File: src/rtl/lc3_pkg.sv
// Shared encodings for the LC-3 fetch/AGU slice: sequencer states, datapath
// mux selects and IR immediate-field widths.
package lc3_pkg;

  typedef enum logic [1:0] {
    ST_IDLE = 2'd0,
    ST_REQ  = 2'd1,
    ST_WAIT = 2'd2
  } fetch_state_e;

  localparam logic [1:0] PCMUX_INC  = 2'd0;
  localparam logic [1:0] PCMUX_EXT  = 2'd1;
  localparam logic [1:0] PCMUX_SUM  = 2'd2;
  localparam logic [1:0] PCMUX_HOLD = 2'd3;

  localparam logic       ADDR1_PC   = 1'b0;
  localparam logic       ADDR1_BASE = 1'b1;

  localparam logic [1:0] ADDR2_ZERO    = 2'd0;
  localparam logic [1:0] ADDR2_OFF6    = 2'd1;
  localparam logic [1:0] ADDR2_PCOFF9  = 2'd2;
  localparam logic [1:0] ADDR2_PCOFF11 = 2'd3;

  localparam logic       MARMUX_TRAP = 1'b0;
  localparam logic       MARMUX_SUM  = 1'b1;

  // IR immediate fields all start at bit 0; only their widths differ.
  localparam int unsigned OFF6_W      = 6;
  localparam int unsigned PCOFF9_W    = 9;
  localparam int unsigned PCOFF11_W   = 11;
  localparam int unsigned TRAPVECT8_W = 8;

endpackage

File: src/rtl/lc3_agu_comb.sv
// Combinational effective-address unit: ADDR1/ADDR2 muxes, IR-field sign
// extension, modulo-2^ADDR_W adder and MARMUX.
module lc3_agu_comb
  import lc3_pkg::*;
#(
  parameter int unsigned ADDR_W = 16,
  parameter int unsigned DATA_W = 16
) (
  input  logic [ADDR_W-1:0] i_pc,
  input  logic [ADDR_W-1:0] i_base,
  input  logic [DATA_W-1:0] i_ir,
  input  logic              i_addr1_sel,
  input  logic [1:0]        i_addr2_sel,
  input  logic              i_marmux_sel,
  output logic [ADDR_W-1:0] o_sum,
  output logic [ADDR_W-1:0] o_marmux
);

  logic [ADDR_W-1:0] w_addr1;
  logic [ADDR_W-1:0] w_addr2;
  logic [ADDR_W-1:0] w_sum;

  always_comb begin
    w_addr1 = (i_addr1_sel == ADDR1_BASE) ? i_base : i_pc;
    w_addr2 = '0;
    case (i_addr2_sel)
      ADDR2_OFF6:
        w_addr2 = {{(ADDR_W-OFF6_W){i_ir[OFF6_W-1]}}, i_ir[OFF6_W-1:0]};
      ADDR2_PCOFF9:
        w_addr2 = {{(ADDR_W-PCOFF9_W){i_ir[PCOFF9_W-1]}}, i_ir[PCOFF9_W-1:0]};
      ADDR2_PCOFF11:
        w_addr2 = {{(ADDR_W-PCOFF11_W){i_ir[PCOFF11_W-1]}}, i_ir[PCOFF11_W-1:0]};
      default:
        w_addr2 = '0;
    endcase
  end

  assign w_sum    = w_addr1 + w_addr2;
  assign o_sum    = w_sum;
  assign o_marmux = (i_marmux_sel == MARMUX_SUM) ? w_sum
                  : {{(ADDR_W-TRAPVECT8_W){1'b0}}, i_ir[TRAPVECT8_W-1:0]};

endmodule

File: src/rtl/lc3_fetch_agu.sv
// LC-3 PC/IR/MAR datapath slice with autonomous instruction-fetch sequencer.
// Optional fetch watchdog enabled by defining FETCH_TIMEOUT_EN.
module lc3_fetch_agu
  import lc3_pkg::*;
#(
  parameter int unsigned ADDR_W      = 16,
  parameter int unsigned DATA_W      = 16,
  parameter logic [31:0] RESET_PC    = 32'h0000_3000,
  parameter int unsigned TIMEOUT_CYC = 255
) (
  input  logic              clk,
  input  logic              rst_n,
  input  logic              fetch_start,
  output logic              fetch_busy,
  output logic              ir_valid,
  output logic [DATA_W-1:0] ir_out,
  output logic              mem_req_valid,
  input  logic              mem_req_ready,
  output logic [ADDR_W-1:0] mem_req_addr,
  input  logic              mem_rsp_valid,
  input  logic [DATA_W-1:0] mem_rsp_data,
  input  logic              ld_pc,
  input  logic [1:0]        pcmux_sel,
  input  logic [ADDR_W-1:0] pc_ext_in,
  input  logic              addr1_sel,
  input  logic [ADDR_W-1:0] base_in,
  input  logic [1:0]        addr2_sel,
  input  logic              marmux_sel,
  input  logic              ld_mar,
  output logic [ADDR_W-1:0] pc_out,
  output logic [ADDR_W-1:0] mar_out,
  output logic [ADDR_W-1:0] ea_out,
  output logic              fetch_err
);

  fetch_state_e      r_state;
  fetch_state_e      w_state_nxt;
  logic [ADDR_W-1:0] r_pc;
  logic [ADDR_W-1:0] r_mar;
  logic [DATA_W-1:0] r_ir;
  logic              r_ir_valid;
  logic [ADDR_W-1:0] w_sum;
  logic [ADDR_W-1:0] w_marmux;
  logic [ADDR_W-1:0] w_pc_inc;
  logic [ADDR_W-1:0] w_pcmux;
  logic              w_rsp_fire;
  logic              w_timeout;

  lc3_agu_comb #(
    .ADDR_W (ADDR_W),
    .DATA_W (DATA_W)
  ) u_agu (
    .i_pc         (r_pc),
    .i_base       (base_in),
    .i_ir         (r_ir),
    .i_addr1_sel  (addr1_sel),
    .i_addr2_sel  (addr2_sel),
    .i_marmux_sel (marmux_sel),
    .o_sum        (w_sum),
    .o_marmux     (w_marmux)
  );

  assign w_pc_inc = r_pc + ADDR_W'(1);

  always_comb begin
    w_pcmux = r_pc;
    case (pcmux_sel)
      PCMUX_INC:  w_pcmux = w_pc_inc;
      PCMUX_EXT:  w_pcmux = pc_ext_in;
      PCMUX_SUM:  w_pcmux = w_sum;
      PCMUX_HOLD: w_pcmux = r_pc;
      default:    w_pcmux = r_pc;
    endcase
  end

  always_comb begin
    w_state_nxt = r_state;
    w_rsp_fire  = 1'b0;
    case (r_state)
      ST_IDLE: if (fetch_start) w_state_nxt = ST_REQ;
      ST_REQ:  if (mem_req_ready) w_state_nxt = ST_WAIT;
      ST_WAIT: begin
        if (mem_rsp_valid) begin
          w_state_nxt = ST_IDLE;
          w_rsp_fire  = 1'b1;
        end
      end
      default: w_state_nxt = ST_IDLE;
    endcase
    if (w_timeout) w_state_nxt = ST_IDLE;
  end

`ifdef FETCH_TIMEOUT_EN
  localparam int unsigned WD_W = $clog2(TIMEOUT_CYC + 1);

  logic [WD_W-1:0] r_wdog;
  logic            r_fetch_err;

  // A response arriving on the limit cycle still completes the fetch.
  assign w_timeout = (r_state != ST_IDLE) && !w_rsp_fire &&
                     (r_wdog == WD_W'(TIMEOUT_CYC - 1));

  always_ff @(posedge clk or negedge rst_n) begin
    if (!rst_n) begin
      r_wdog      <= '0;
      r_fetch_err <= 1'b0;
    end else begin
      r_fetch_err <= w_timeout;
      if (r_state == ST_IDLE) r_wdog <= '0;
      else                    r_wdog <= r_wdog + WD_W'(1);
    end
  end

  assign fetch_err = r_fetch_err;
`else
  assign w_timeout = 1'b0;
  assign fetch_err = 1'b0;
`endif

  always_ff @(posedge clk or negedge rst_n) begin
    if (!rst_n) begin
      r_state    <= ST_IDLE;
      r_pc       <= RESET_PC[ADDR_W-1:0];
      r_mar      <= '0;
      r_ir       <= '0;
      r_ir_valid <= 1'b0;
    end else begin
      r_state    <= w_state_nxt;
      r_ir_valid <= w_rsp_fire;
      if (w_rsp_fire) r_ir <= mem_rsp_data;
      // Fetch start takes priority over control-unit loads; loads only in IDLE.
      if (r_state == ST_IDLE) begin
        if (fetch_start) begin
          r_mar <= r_pc;
          r_pc  <= w_pc_inc;
        end else begin
          if (ld_pc)  r_pc  <= w_pcmux;
          if (ld_mar) r_mar <= w_marmux;
        end
      end
      if (w_timeout) r_pc <= r_mar;
    end
  end

  assign fetch_busy    = (r_state != ST_IDLE);
  assign mem_req_valid = (r_state == ST_REQ);
  assign mem_req_addr  = r_mar;
  assign ir_valid      = r_ir_valid;
  assign ir_out        = r_ir;
  assign pc_out        = r_pc;
  assign mar_out       = r_mar;
  assign ea_out        = w_marmux;

endmodule
File: config.mk
export PLATFORM = asap7
export DESIGN_NAME = lc3_fetch_agu
export DESIGN_NICKNAME = d
export VERILOG_FILES = /design/src/rtl/lc3_pkg.sv /design/src/rtl/lc3_agu_comb.sv /design/src/rtl/lc3_fetch_agu.sv
export SDC_FILE = /design/constraint.sdc
export NUM_CORES = 1
export LEC_CHECK = 0
export ABC_AREA = 1
export BUFFER_PORTS_ARGS = -buffer_cell BUFx2_ASAP7_75t_R
export CORE_UTILIZATION = 35
export CORNER = WC
export CTS_BUF_LIST = BUFx4_ASAP7_75t_R BUFx8_ASAP7_75t_R BUFx16f_ASAP7_75t_R
export CTS_CLUSTER_DIAMETER = 25
export DETAILED_ROUTE_END_ITERATION = 10
export GPL_TIMING_DRIVEN = 0
export MAX_ROUTING_LAYER = M5
export PLACE_DENSITY_LB_ADDON = 0.2
export SYNTH_ARGS = -nofsm -noshare
export SYNTH_HDL_FRONTEND = slang
export SYNTH_SLANG_ARGS = --single-unit
File: constraint.sdc
# times in ps, capacitances in fF
create_clock -name clk -period 570 [get_ports clk]
set_input_delay 0 -clock clk [delete_from_list [all_inputs] [get_ports clk]]
set_output_delay 0 -clock clk [all_outputs]
set_load 5 [all_outputs]
== After elaboration in Yosys (flattened, before gate mapping) ==
Index checks and enable logic that the tools add are counted.
W data, S select, Z words.
Storage, ports and cells
  flip-flop bits (word level): 51
  bits in latches: 0
  memory bits (writable): 0
  bits in read-only memories: 0
  input port bits: 61
  memories: 0
Cells by class
  add/sub/neg operators: 2
  multiply operators: 0
  div/mod/pow operators: 0
  order comparisons: 0
  eq/ne operators: 12
  shifts and indexed selects: 0
  mux-type cells: 14
  bitwise operators: 0
  reductions and logical operators: 8
Operators by type and width (number)
  $mux W16: 6
  $pmux W16 S3: 2
  $add A16 B1 Y16 const B: 1
  $add A16 B16 Y16: 1
  $eq A2 B2 Y1 const B: 5
  $eq A2 B1 Y1 const B: 3
  $mux W2: 3
  $ne A2 B2 Y1 const B: 3
  $pmux W2 S3: 1
  $reduce_and A3 Y1: 2
  $reduce_bool A2 Y1: 3
  $logic_not A2 Y1: 2
  $mux W1: 2
  $ne A2 B1 Y1 const B: 1
  $reduce_and A2 Y1: 1

== Depth between registers and ports, before layout ==
Gate-level depths: netlist of the first run.
  depth after elaboration: 6
  mapped depth: 16
  mapped depth without buffers: 15

== Hierarchy ==
From an unflattened synthesis of the first run, not the netlist that was laid out.
Second synthesis, totals
  cells, all modules: 639
  area total of the unflattened synthesis: 76.545 sq um
Modules (own cells, without submodules)
  lc3_fetch_agu: instances 1, cells an instance 363, area an instance 47.341 sq um
  lc3_agu_comb: instances 1, cells an instance 276, area an instance 29.204 sq um

== Worst setup path after synthesis of the first run ==
Ideal clock, no wire load.
  kind: reg-to-reg
  start: reg r_pc[1] (netlist: pc_out[1])
  end: reg r_mar[6] (netlist: mar_out[6])
  arrival: 573.0 ps
  slack: -39.4 ps
  cell stages (with the launch flop): 15
  buffers on the path: 1
  cell sequence: DFFASRHQNx1 INVx1 NAND2x1 NAND2x1 FAx1 INVx1 NAND3x1 AOI21x1 AOI21x1 XNOR2x2 NOR2x1 AO21x1 BUFx3 NOR2x1 OAI21x1
On the way
  word-level cells in the longest chain between the ends: 5
Ends and longest elaborated chain
  start, declared: line lc3_fetch_agu.sv:38  | logic [ADDR_W-1:0] r_pc;
  start signal, assigned: line lc3_fetch_agu.sv:123  | r_pc <= RESET_PC[ADDR_W-1:0];
  start signal, assigned: line lc3_fetch_agu.sv:135  | r_pc <= w_pc_inc;
  start signal, assigned: line lc3_fetch_agu.sv:137  | if (ld_pc) r_pc <= w_pcmux;
  $mux W16: line lc3_agu_comb.sv:24  | w_addr1 = (i_addr1_sel == ADDR1_BASE) ? i_base : i_pc;
  $add A16 B16 Y16: line lc3_agu_comb.sv:38  | assign w_sum = w_addr1 + w_addr2;
  $mux W16: line lc3_agu_comb.sv:40  | assign o_marmux = (i_marmux_sel == MARMUX_SUM) ? w_sum
  via ea_out[6]: line lc3_fetch_agu.sv:32  | output logic [ADDR_W-1:0] ea_out,
  $mux W16: line lc3_fetch_agu.sv:138  | if (ld_mar) r_mar <= w_marmux;
  $mux W16: line lc3_fetch_agu.sv:133  | if (fetch_start) begin
  end signal, assigned: line lc3_fetch_agu.sv:134  | r_mar <= r_pc;
  end signal, assigned: line lc3_fetch_agu.sv:138
  end, declared: line lc3_fetch_agu.sv:39  | logic [ADDR_W-1:0] r_mar;
The timed path passes the listed nets, and every way through them passes these cells. The select of a mux whose other input is x is not followed.
A chain may end at the register's enable or synchronous reset.

== Final worst setup path of the first run ==
  start: reg r_pc[1] (netlist: pc_out[1])
  end: out ea_out[14]
On the way
  word-level cells in the longest chain between the ends: 3
Ends and longest elaborated chain (line)
  $mux W16: lc3_agu_comb.sv:24
  $add A16 B16 Y16: lc3_agu_comb.sv:38
  $mux W16: lc3_agu_comb.sv:40
  end, declared: lc3_fetch_agu.sv:32
No other way between the ends.

==> out/results.ini, run 1 <==
[clock_tree]
cts_buffers=5
cts.sinks=51
htree_levels=2
worstSkewPairLatency_ps=90
cts_tree=built
path_clk_slew_ps=49
cts_max_path_buffers=2
cts_root_buffer=BUFx4

[placement]
dp_hpwl_um=1700
numPortBuffers=140
gp_congestion=0.639

[floorplan]
ios=145
die_w_um=17.1
die_area_um2=293
rows=55
start_util_pct=35.8
die_h_um=17.1
coreArea_um2=224

[route]
wirelength_um=2130
drt_iter0_drc=75
ant_nets=0
vias=7022
via_per_inst=5.96
drc_errors=0
first_pass_iters=3
wire_per_inst_um=1.81

[run]
cap_violations=0

[setup_path]
path_class=reg -> out
crit_arrival_ps=625
critical_path.reg2reg.startpoint=pc_out[1]$_DFFE_PN0P_
crit_required_ps=570
cpMostUsedCell=NAND2x2
critPathLaunchType=register
startpoint=pc_out[1]$_DFFE_PN0P_
cpPeakStageDelay_ps=109
worstPathCellList=INVx3 -> NAND2x2 -> NAND2x2 -> FAx1 -> INVx1 -> NAND3x1 -> AOI21x1 -> AOI21x1 -> NOR2x1 -> NAND2x1 -> INVx1 -> OAI21x1 -> NAND2x2 -> AND2x4 -> BUFx6f
crit_path_max_fanout=3
critPathSlowestCell=DFFASRHQNx1
cp-end-kind=output port

[yosys]
yosysSeqAreaShare_pct=24.1
synth.top_cell.area_share_pct=24.1
syn_area_um2=80.1
async_flop_share_pct=100
synthFlopType=DFFASRHQNx1
yosysWarningCount=1
syn_inst=690
synth_area_leaders=DFFASRHQNx1, NOR2x1, OAI21x1
yosys_register_bits=51
synthTopCellsByCount=NOR2x1, NAND2x1, INVx1
post-synth-top-count-cell=NOR2x1
yosys.area.top_type=DFFASRHQNx1
syn_avg_cell_area_um2=0.116
yosysUniqueCellTypes=37

[timing]
max_freq_ghz=1.60
setup_viol=15
post-route-worst-setup-slack_ps=-55.2
drv_slew=0
finClkSkew_ps=8.60
min_period_ps=625
fin_crit_sh_pct=110
hold_viol=0
slew_headroom_pct=45.0
rsz0062_at_grt=yes
worst_pin_slew_ps=176

[run_status]
violations=setup timing
status=complete, but fails checks

[pwr]
vdd_ir_drop_max_mv=3.24
power_frac_comb_pct=79.8
power.static_leakage_nw=1180
p_sw_uw=571
power_density_mw_per_mm2=9960
sw_frac_of_total_pct=50.6
p_seq_share_pct=15.8
finalPower_mw=1.13
internal-power_uw=556
p_clk_share_pct=4.4

[min_path]
min_path_type=in -> reg
min_from=fetch_start

[finish]
multi_input_area_um2=52.7
drive_above_1_share_pct=47.1
antennaDiodeCount=0
n_fill_cell=1330
areaGrowthSynthToFinish_pct=41.4
fin_util_pct=50.6
nets=1129
regArea_um2=19.3

[global_routing]
global_route.usage.m3_pct=19.0
grt_max_degree=29
use_m4_pct=1.82
gr-usage-all-layers_pct=11.6
gr-usage-m2_pct=20.3
top_usage_layer=M2
overflow=0
grt_pass1_wl_um=3410
grt_pass1_vias=6648

==> stage by stage <==
| step | worst slack [ps] | cell area (µm²) | TNS (ps) | std cells | hold WS, ps |
|---|---|---|---|---|---|
| final | -55.2 | 113 | -522 | 1178 | 7.05 |
| after global routing | -82.4 | 113 | -973 | 1178 | 4.71 |
| after CTS | -62.8 | 110 | -499 | 1152 | 5.44 |
| after detailed placement | -29.3 | 96.2 | -164 | 991 | 26.9 |
| after global placement | -30.0 | 95.9 | -170 | 990 | 36.1 |
| after floorplan | 1.94 | 82.5 | 0 | 740 | -42.8 |
==> layer usage <==
layer / vias up / routed length [µm]
M4: 79 / 109
M5: 0 / 72
M1: 2870 / -
M3: 287 / 1080
M2: 3786 / 868
M7: - / 0
M6: 0 / 0
==> worst max-delay path: cells and delay by family, from the launching register on <==
kind	cells	cell delay, ps
DFF	1	109
adders and majority gates	1	36
and+or+nand+nor	7	199
buffers and inverters	4	102
AOI/OAI and AO/OA	3	85
==> power groups by stage <==
stage	clock network [mW]	logic [mW]	registers (mW)
final	0.0499	0.900	0.178
after global routing	0.0532	0.943	0.181
after CTS	0.0505	0.870	0.178
after detailed placement	0	0.766	0.188
after global placement	0	0.763	0.188
after floorplan	0	0.626	0.182
==> registers in the layout, indices dropped and copies added, names as in the netlist <==
name      flops
ir_out       16
ir_valid      1
mar_out      16
r_state       2
pc_out       16
==> worst paths after layout <==
path,endpoint,slack [ps],cells past startpoint
hold / removal,pc_out[14]$_DFFE_PN0P_,7,5
min in group asynchronous,pc_out[12]$_DFFE_PN1P_,19,6
hold reg to reg,mar_out[3]$_DFFE_PN0P_,82,1
setup reg to reg,mar_out[8]$_DFFE_PN0P_,-21,16
max in group asynchronous,pc_out[13]$_DFFE_PN1P_,464,5
setup / recovery,ea_out[14],-55,15
==> layout make-up <==
class,count,share of cell area [%]
clock buffers,7,0.695
flip-flops and latches,51,17.1
inverters,100,4.22
clock inverters,1,0.0901
plain buffers,53,4.53
repair buffers,321,22.0
multi-input cells,483,46.5
tie cells,52,2.01
well taps,110,2.83
==> cell usage in the layout, fill, tap and decap left out, drive strengths merged, types with 14 or more instances in the layout <==
cell and instances:
TIEHI 51, OA21 14, OAI21 67, AND2 18
BUF 381, XOR2 22, AO21 69, AND3 15
NAND2 92, INV 101, NAND3 14, AOI21 38
NOR2 103, DFFASRHQN 51
==> repair_timing <==
item                                    4_1_cts  5_1_grt
cloned                                        1        0
hold endpoints to repair                     91        0
pin swaps                                    37       42
hold buffers                                 98        0
endpoints found under the setup margin       21       26
gates resized for setup                      45       30
setup buffers                                55       28
==> kinds of logic after synthesis <==
| logic type | after synthesis | share of synthesized area [%] |
|---|---|---|
| AO/OA/AOI/OAI | 206 | 27.9 |
| XOR/XNOR | 29 | 5.82 |
| adder cells (fa/ha/maj) | 1 | 0.255 |
| buffers and inverters | 154 | 12.2 |
| flip-flops | 51 | 24.1 |
| other | 2 | 0.109 |
| AND/OR/NAND/NOR | 247 | 29.6 |
No activity file was read; power rests on OpenSTA's default activity.
==> run 2: changes to the inputs <==
CORE_UTILIZATION = 51   (was 35)
SLEW_MARGIN = 20   (was not set)
==> run 2 against run 1 <==
Against the previous run:
- the run still ends with setup timing unresolved
- setup slack worse by 21 ps
- fmax down 3.2%
- via count grew 4.8%
- sequential cell count unchanged
- total power increased by 3.2%
- final cell count unchanged
- non-clock buffer count is 19 higher
- first-iteration DRC count up 35%
- critical path type unchanged
- highest routed layer unchanged
==> out/results.ini, run 2 (synthesis gave the netlist of run 1 again) <==
[placement]
numPortBuffers=140  ; unchanged
dp_hpwl_um=1610  ; -5.4%
post_dp_cell_area_um2=95.9  ; -0.33%
gp_congestion=0.623  ; -2.6%

[timing]
worst_pin_slew_ps=125  ; -50.8 ps
finClkSkew_ps=7.52  ; -1.08 ps
max_freq_ghz=1.55  ; -3.2%
drv_slew=0  ; unchanged
rsz0062_at_grt=yes
fin_crit_sh_pct=113  ; +3.6 points
min_period_ps=646  ; +20.7 ps
slew_headroom_pct=60.9  ; +16 points
setup_viol=21  ; +6
whs_ps=4.13  ; -2.92 ps
post-route-worst-setup-slack_ps=-75.8  ; -20.7 ps
hold_viol=0  ; unchanged

[finish]
nets=1148  ; +1.7%
antennaDiodeCount=0  ; unchanged
drive_above_1_share_pct=48.4  ; +1.3 points
layout_common_cells=BUFx2, NOR2x1, INVx1
final_area_um2=115  ; +1.4%
areaGrowthSynthToFinish_pct=43.3
final_common_cell=BUFx2

[clock_tree]
worstSkewPairLatency_ps=89  ; -2 ps
cts_root_buffer=BUFx4
cts_max_path_buffers=2  ; unchanged
path_clk_slew_ps=45  ; -4 ps
cts.sinks=51  ; unchanged
cts_tree=built
cts_buffers=5  ; unchanged
htree_levels=2  ; unchanged

[route]
via_per_inst=6.25  ; +4.8%
wire_per_inst_um=1.81  ; -0.14%
drt_iter0_drc=101  ; +35%
drc_errors=0  ; unchanged
vias=7359  ; +4.8%
ant_nets=0  ; unchanged
first_pass_iters=4  ; +1
wirelength_um=2130  ; -0.14%

[setup_path]
worst_r2r_endpoint=mar_out[14]$_DFFE_PN0P_
cpPeakStageDelay_ps=109  ; about the same
crit_arrival_ps=646  ; +21 ps
path_class=reg -> out
r2r_slack_ps=-38  ; -17 ps
crit_path_max_fanout=3  ; unchanged
critPathSlowestCell=DFFASRHQNx1
critical_path.reg2reg.startpoint=pc_out[1]$_DFFE_PN0P_
crit_required_ps=570  ; about the same
cp-end-kind=output port
r2r_cells=17  ; +1
critPathLaunchType=register
worstPathCellList=INVx3 -> NAND2x2 -> NAND2x2 -> FAx1 -> INVx1 -> NAND3x1 -> AOI21x1 -> AOI21x1 -> NOR2x1 -> BUFx2 -> OAI21x1 -> NAND2x1 -> NAND2x1 -> INVx1 -> BUFx3

[floorplan]
die_area_um2=211  ; -28%
ios=145  ; unchanged
die_h_um=14.5  ; -15%
coreArea_um2=155  ; -31%
rows=46  ; -16%
die_w_um=14.5  ; -15%
start_util_pct=51.7  ; +16 points

[min_path]
min_path_type=in -> async

[pwr]
vdd_ir_drop_max_mv=2.85  ; -12%
power_density_mw_per_mm2=10100  ; +1.8%
power.static_leakage_nw=1220  ; +3.5%

[run_status]
status=complete, but fails checks
violations=setup timing

[global_routing]
grt_pass1_vias=7028  ; +5.7%
overflow=0  ; unchanged
grt_pass1_wl_um=3280  ; -4.0%
grt_max_degree=22  ; -24%
gr-usage-all-layers_pct=15.5  ; +3.8 points

[run]
cap_violations=0  ; unchanged

==> run 2: final cells by class <==
class	count	area, µm²
flip-flops and latches	51	19.3
tie cells	52	2.27
clock buffers	5	0.510
multi-input cells	483	52.8
repair buffers	343	27.4
well taps	92	2.68
clock inverters	2	0.160
plain buffers	50	4.90
inverters	100	4.80
fillers	760	40.1
==> run 2: metrics by stage <==
stage | setup slack (ps) | setup TNS, ps | std cells | power [mW] | util, %
global route | -98.1 | -1209 | 1178 | 1.21 | 74.1
global placement | -23.3 | -104 | 972 | 0.941 | 61.6
detailed placement | -25.8 | -129 | 974 | 0.951 | 61.9
floorplan | 1.94 | 0 | 740 | 0.807 | -
CTS | -64.0 | -546 | 1136 | 1.10 | 71.0
finish | -75.8 | -740 | 1178 | 1.16 | 74.1
==> run 2: layer usage <==
layer / share of wire, % / up-vias / wire length (µm) / track usage (%)
M1: - / 2908 / - / -
M2: 34 / 3925 / 720 / 24.6
M3: 53 / 444 / 1120 / 26.9
M4: 9.8 / 82 / 208 / 2.67
M5: 3.7 / 0 / 78 / 3.01
M6: 0 / 0 / 0 / -
M7: 0 / - / 0 / -
==> run 2: worst max path at each step <==
stage,depth (start not counted),from,end
finish,15,pc_out[1]$_DFFE_PN0P_,ea_out[10]
global placement,11,pc_out[0]$_DFFE_PN0P_,pc_out[11]$_DFFE_PN0P_
CTS,13,ir_out[8]$_DFFE_PN0P_,ea_out[14]
floorplan,14,pc_out[0]$_DFFE_PN0P_,mar_out[6]$_DFFE_PN0P_
detailed placement,11,pc_out[0]$_DFFE_PN0P_,pc_out[11]$_DFFE_PN0P_
global route,15,pc_out[1]$_DFFE_PN0P_,ea_out[14]
==> run 2: repair_timing <==
action                                  in CTS  in global routing
endpoints found under the hold margin       92                  0
resized for setup                           58                 42
endpoints found under the setup margin      21                 23
pin swaps                                   47                 65
setup buffers                               62                 46
hold buffers                                95                  0
==> run 2: power by group <==
| part | leakage [nW] | internal [mW] | switching, mW |
|---|---|---|---|
| Clock | 10.7 | 0.0138 | 0.0270 |
| Combinational | 1090 | 0.419 | 0.522 |
| Sequential | 123 | 0.145 | 0.0360 |
| Total | 1220 | 0.578 | 0.585 |
==> run 2: worst max-delay path: cells and delay by family, from the launching register on <==
kind | cells | cell delay [ps]
DFF | 1 | 109
adders and majority gates | 1 | 43
and+or+nand+nor | 6 | 163
buffers and inverters | 5 | 153
AOI/OAI and AO/OA | 3 | 87
==> run 3: changes to the inputs <==
GPL_TIMING_DRIVEN = 1   (was 0)
==> run 3 against run 2 <==
Against the previous run:
- the flow still finishes with violations (setup timing)
- clock-buffer cell count unchanged
- non-clock buffer count decreased by 50
- clock power increased by 8.3%
- core utilization decreased by 3.9 points
- combinational power decreased by 6.1%
- sequential power about the same
- critical path type unchanged
- largest power group unchanged
==> out/results.ini, run 3 (synthesis gave the netlist of run 1 again) <==
[floorplan]
die_w_um=14.5  ; unchanged
die_h_um=14.5  ; unchanged
coreArea_um2=155  ; unchanged
rows=46  ; unchanged
die_area_um2=211  ; unchanged
ios=145  ; unchanged
start_util_pct=51.7  ; unchanged

[setup_path]
crit_required_ps=570  ; about the same
worstSetupEndpoint=ea_out[12]
startpoint=ir_out[8]$_DFFE_PN0P_
critPathSlowestCell=DFFASRHQNx1
worstPathCellList=INVx1 -> NAND2x1 -> OAI22x1 -> OAI21x1 -> NAND2x2 -> NAND2x2 -> INVx2 -> NAND2x1 -> AOI21x1 -> NOR2x1 -> NAND2x1 -> NAND2x1 -> AND2x2 -> BUFx6f
r2r_cells=16  ; -1
cpMostUsedCell=NAND2x1
path_class=reg -> out
worst-path-stages=14  ; -1
crit_arrival_ps=632  ; -14 ps
cp_num_buf_inv=3  ; -2
crit_path_max_fanout=5  ; +2
cp-end-kind=output port
worst_r2r_endpoint=mar_out[8]$_DFFE_PN0P_
cpPeakStageDelay_ps=115  ; +7 ps
critPathLaunchType=register
path_delay_family=simple AND/OR/NAND/NOR gates
critical_path.reg2reg.startpoint=pc_out[0]$_DFFE_PN0P_
r2r_slack_ps=-24  ; +13 ps

[global_routing]
grt_max_degree=34  ; +55%
grt_pass1_wl_um=3200  ; -2.3%
gr-usage-all-layers_pct=15.1  ; -0.41 points
overflow=0  ; unchanged
grt_pass1_vias=6684  ; -4.9%

[finish]
n_fill_cell=828  ; +8.9%
areaGrowthSynthToFinish_pct=35.7
nets=1098  ; -4.4%
drive_above_1_share_pct=45.4  ; -3.0 points
antennaDiodeCount=0  ; unchanged
final_common_cell=BUFx2
layout_common_cells=BUFx2, NOR2x1, NAND2x1
final_area_um2=109  ; -5.3%

[placement]
gp_congestion=0.668  ; +7.3%
numPortBuffers=143  ; +2.1%
post_dp_cell_area_um2=93.0  ; -3.0%
dp_hpwl_um=1540  ; -4.0%

[route]
drt_iter0_drc=130  ; +29%
first_pass_iters=4  ; unchanged
wirelength_um=2030  ; -4.5%
via_per_inst=6.27  ; +0.38%
dr_wl_m4_um=215  ; +3.4%
vias=7080  ; -3.8%
wire_per_inst_um=1.80  ; -0.32%
m2_length_um=723  ; +0.42%
dr_wl_m3_um=1030  ; -7.9%
ant_nets=0  ; unchanged
drc_errors=0  ; unchanged

[pwr]
finalPower_mw=1.11  ; -4.9%
power.static_leakage_nw=1120  ; -8.5%
vdd_ir_drop_max_mv=2.36  ; -17%
power_density_mw_per_mm2=10200  ; +0.42%

[timing]
fin_crit_sh_pct=111  ; -2.5 points
post-route-worst-setup-slack_ps=-61.6  ; +14.2 ps
rsz0062_at_grt=yes
slew_headroom_pct=33.8  ; -27 points
worst_pin_slew_ps=212  ; +86.8 ps
whs_ps=4.82  ; +0.693 ps
hold_viol=0  ; unchanged
min_period_ps=632  ; -14.2 ps
setup_viol=20  ; -4.8%
drv_slew=0  ; unchanged
max_freq_ghz=1.58  ; +2.2%
finClkSkew_ps=7.96  ; +0.447 ps

[clock_tree]
cts_tree=built
cts.sinks=51  ; unchanged
cts_buffers=5  ; unchanged
cts_max_path_buffers=2  ; unchanged
htree_levels=2  ; unchanged
worstSkewPairLatency_ps=92  ; +3 ps
cts_root_buffer=BUFx4
path_clk_slew_ps=46  ; about the same

[run_status]
violations=setup timing
status=complete, but fails checks

[run]
cap_violations=0  ; unchanged

[min_path]
min_path_type=in -> reg

==> run 3: worst min-delay path: stages <==
cell and delay, ps:
BUFx2 24, BUFx2 36, AO21x1 33, NAND2x1 16, AOI21x1 14
==> run 3: per-layer routing <==
metal  GRT usage (%)  share of wire, %  vias to the layer above
M1                 -                 -                     2810
M2              26.2                36                     3749
M3              24.3                51                      441
M4              2.93                11                       80
M5              2.53               3.0                        0
M6                 -                 0                        0
M7                 -                 0                        -
==> run 3: how the worst min path moves through the flow <==
| stage | to | cells past startpoint | start |
|---|---|---|---|
| 3_5_place_dp | mar_out[1]$_DFFE_PN0P_ | 1 | rst_n |
| 5_1_grt | pc_out[8]$_DFFE_PN0P_ | 5 | pcmux_sel[1] |
| 4_1_cts | pc_out[8]$_DFFE_PN0P_ | 5 | pcmux_sel[1] |
| 3_3_place_gp | mar_out[1]$_DFFE_PN0P_ | 1 | rst_n |
| 6_report | pc_out[8]$_DFFE_PN0P_ | 5 | pcmux_sel[1] |
| 2_1_floorplan | pc_out[12]$_DFFE_PN1P_ | 0 | rst_n |
==> run 3: cell type report <==
cell class | count | area, µm² | share of cell area [%]
multi-input cells | 483 | 52.1 | 47.9
repair buffers | 343 | 26.8 | 24.7
flip-flops and latches | 51 | 19.3 | 17.8
inverters | 100 | 4.84 | 4.45
well taps | 92 | 2.68 | 2.47
tie cells | 52 | 2.27 | 2.09
clock buffers | 5 | 0.510 | 0.469
clock inverters | 3 | 0.233 | 0.215
==> run 3: metrics by stage <==
stage	utilization [%]	cells	setup TNS, ps	setup WS [ps]
6_report	70.2	1129	-601	-61.6
2_1_floorplan	-	740	0	1.94
4_1_cts	67.4	1094	-560	-79.0
3_5_place_dp	60.0	953	-1.59	-1.33
3_3_place_gp	60.0	953	0	11.3
5_1_grt	70.2	1129	-1224	-88.5
==> run 3: repair_timing <==
action | CTS | global route
hold buffers | 102 | 1
setup buffers | 31 | 32
resized for setup | 28 | 44
setup endpoints to repair | 13 | 25
pin swaps | 30 | 42
endpoints found under the hold margin | 75 | 1
==> run 3: power by group <==
part / switching, mW / internal [mW] / leakage (nW)
registers: 0.0326 / 0.145 / 123
logic: 0.508 / 0.376 / 984
clock network: 0.0299 / 0.0145 / 11.8
total: 0.570 / 0.536 / 1120
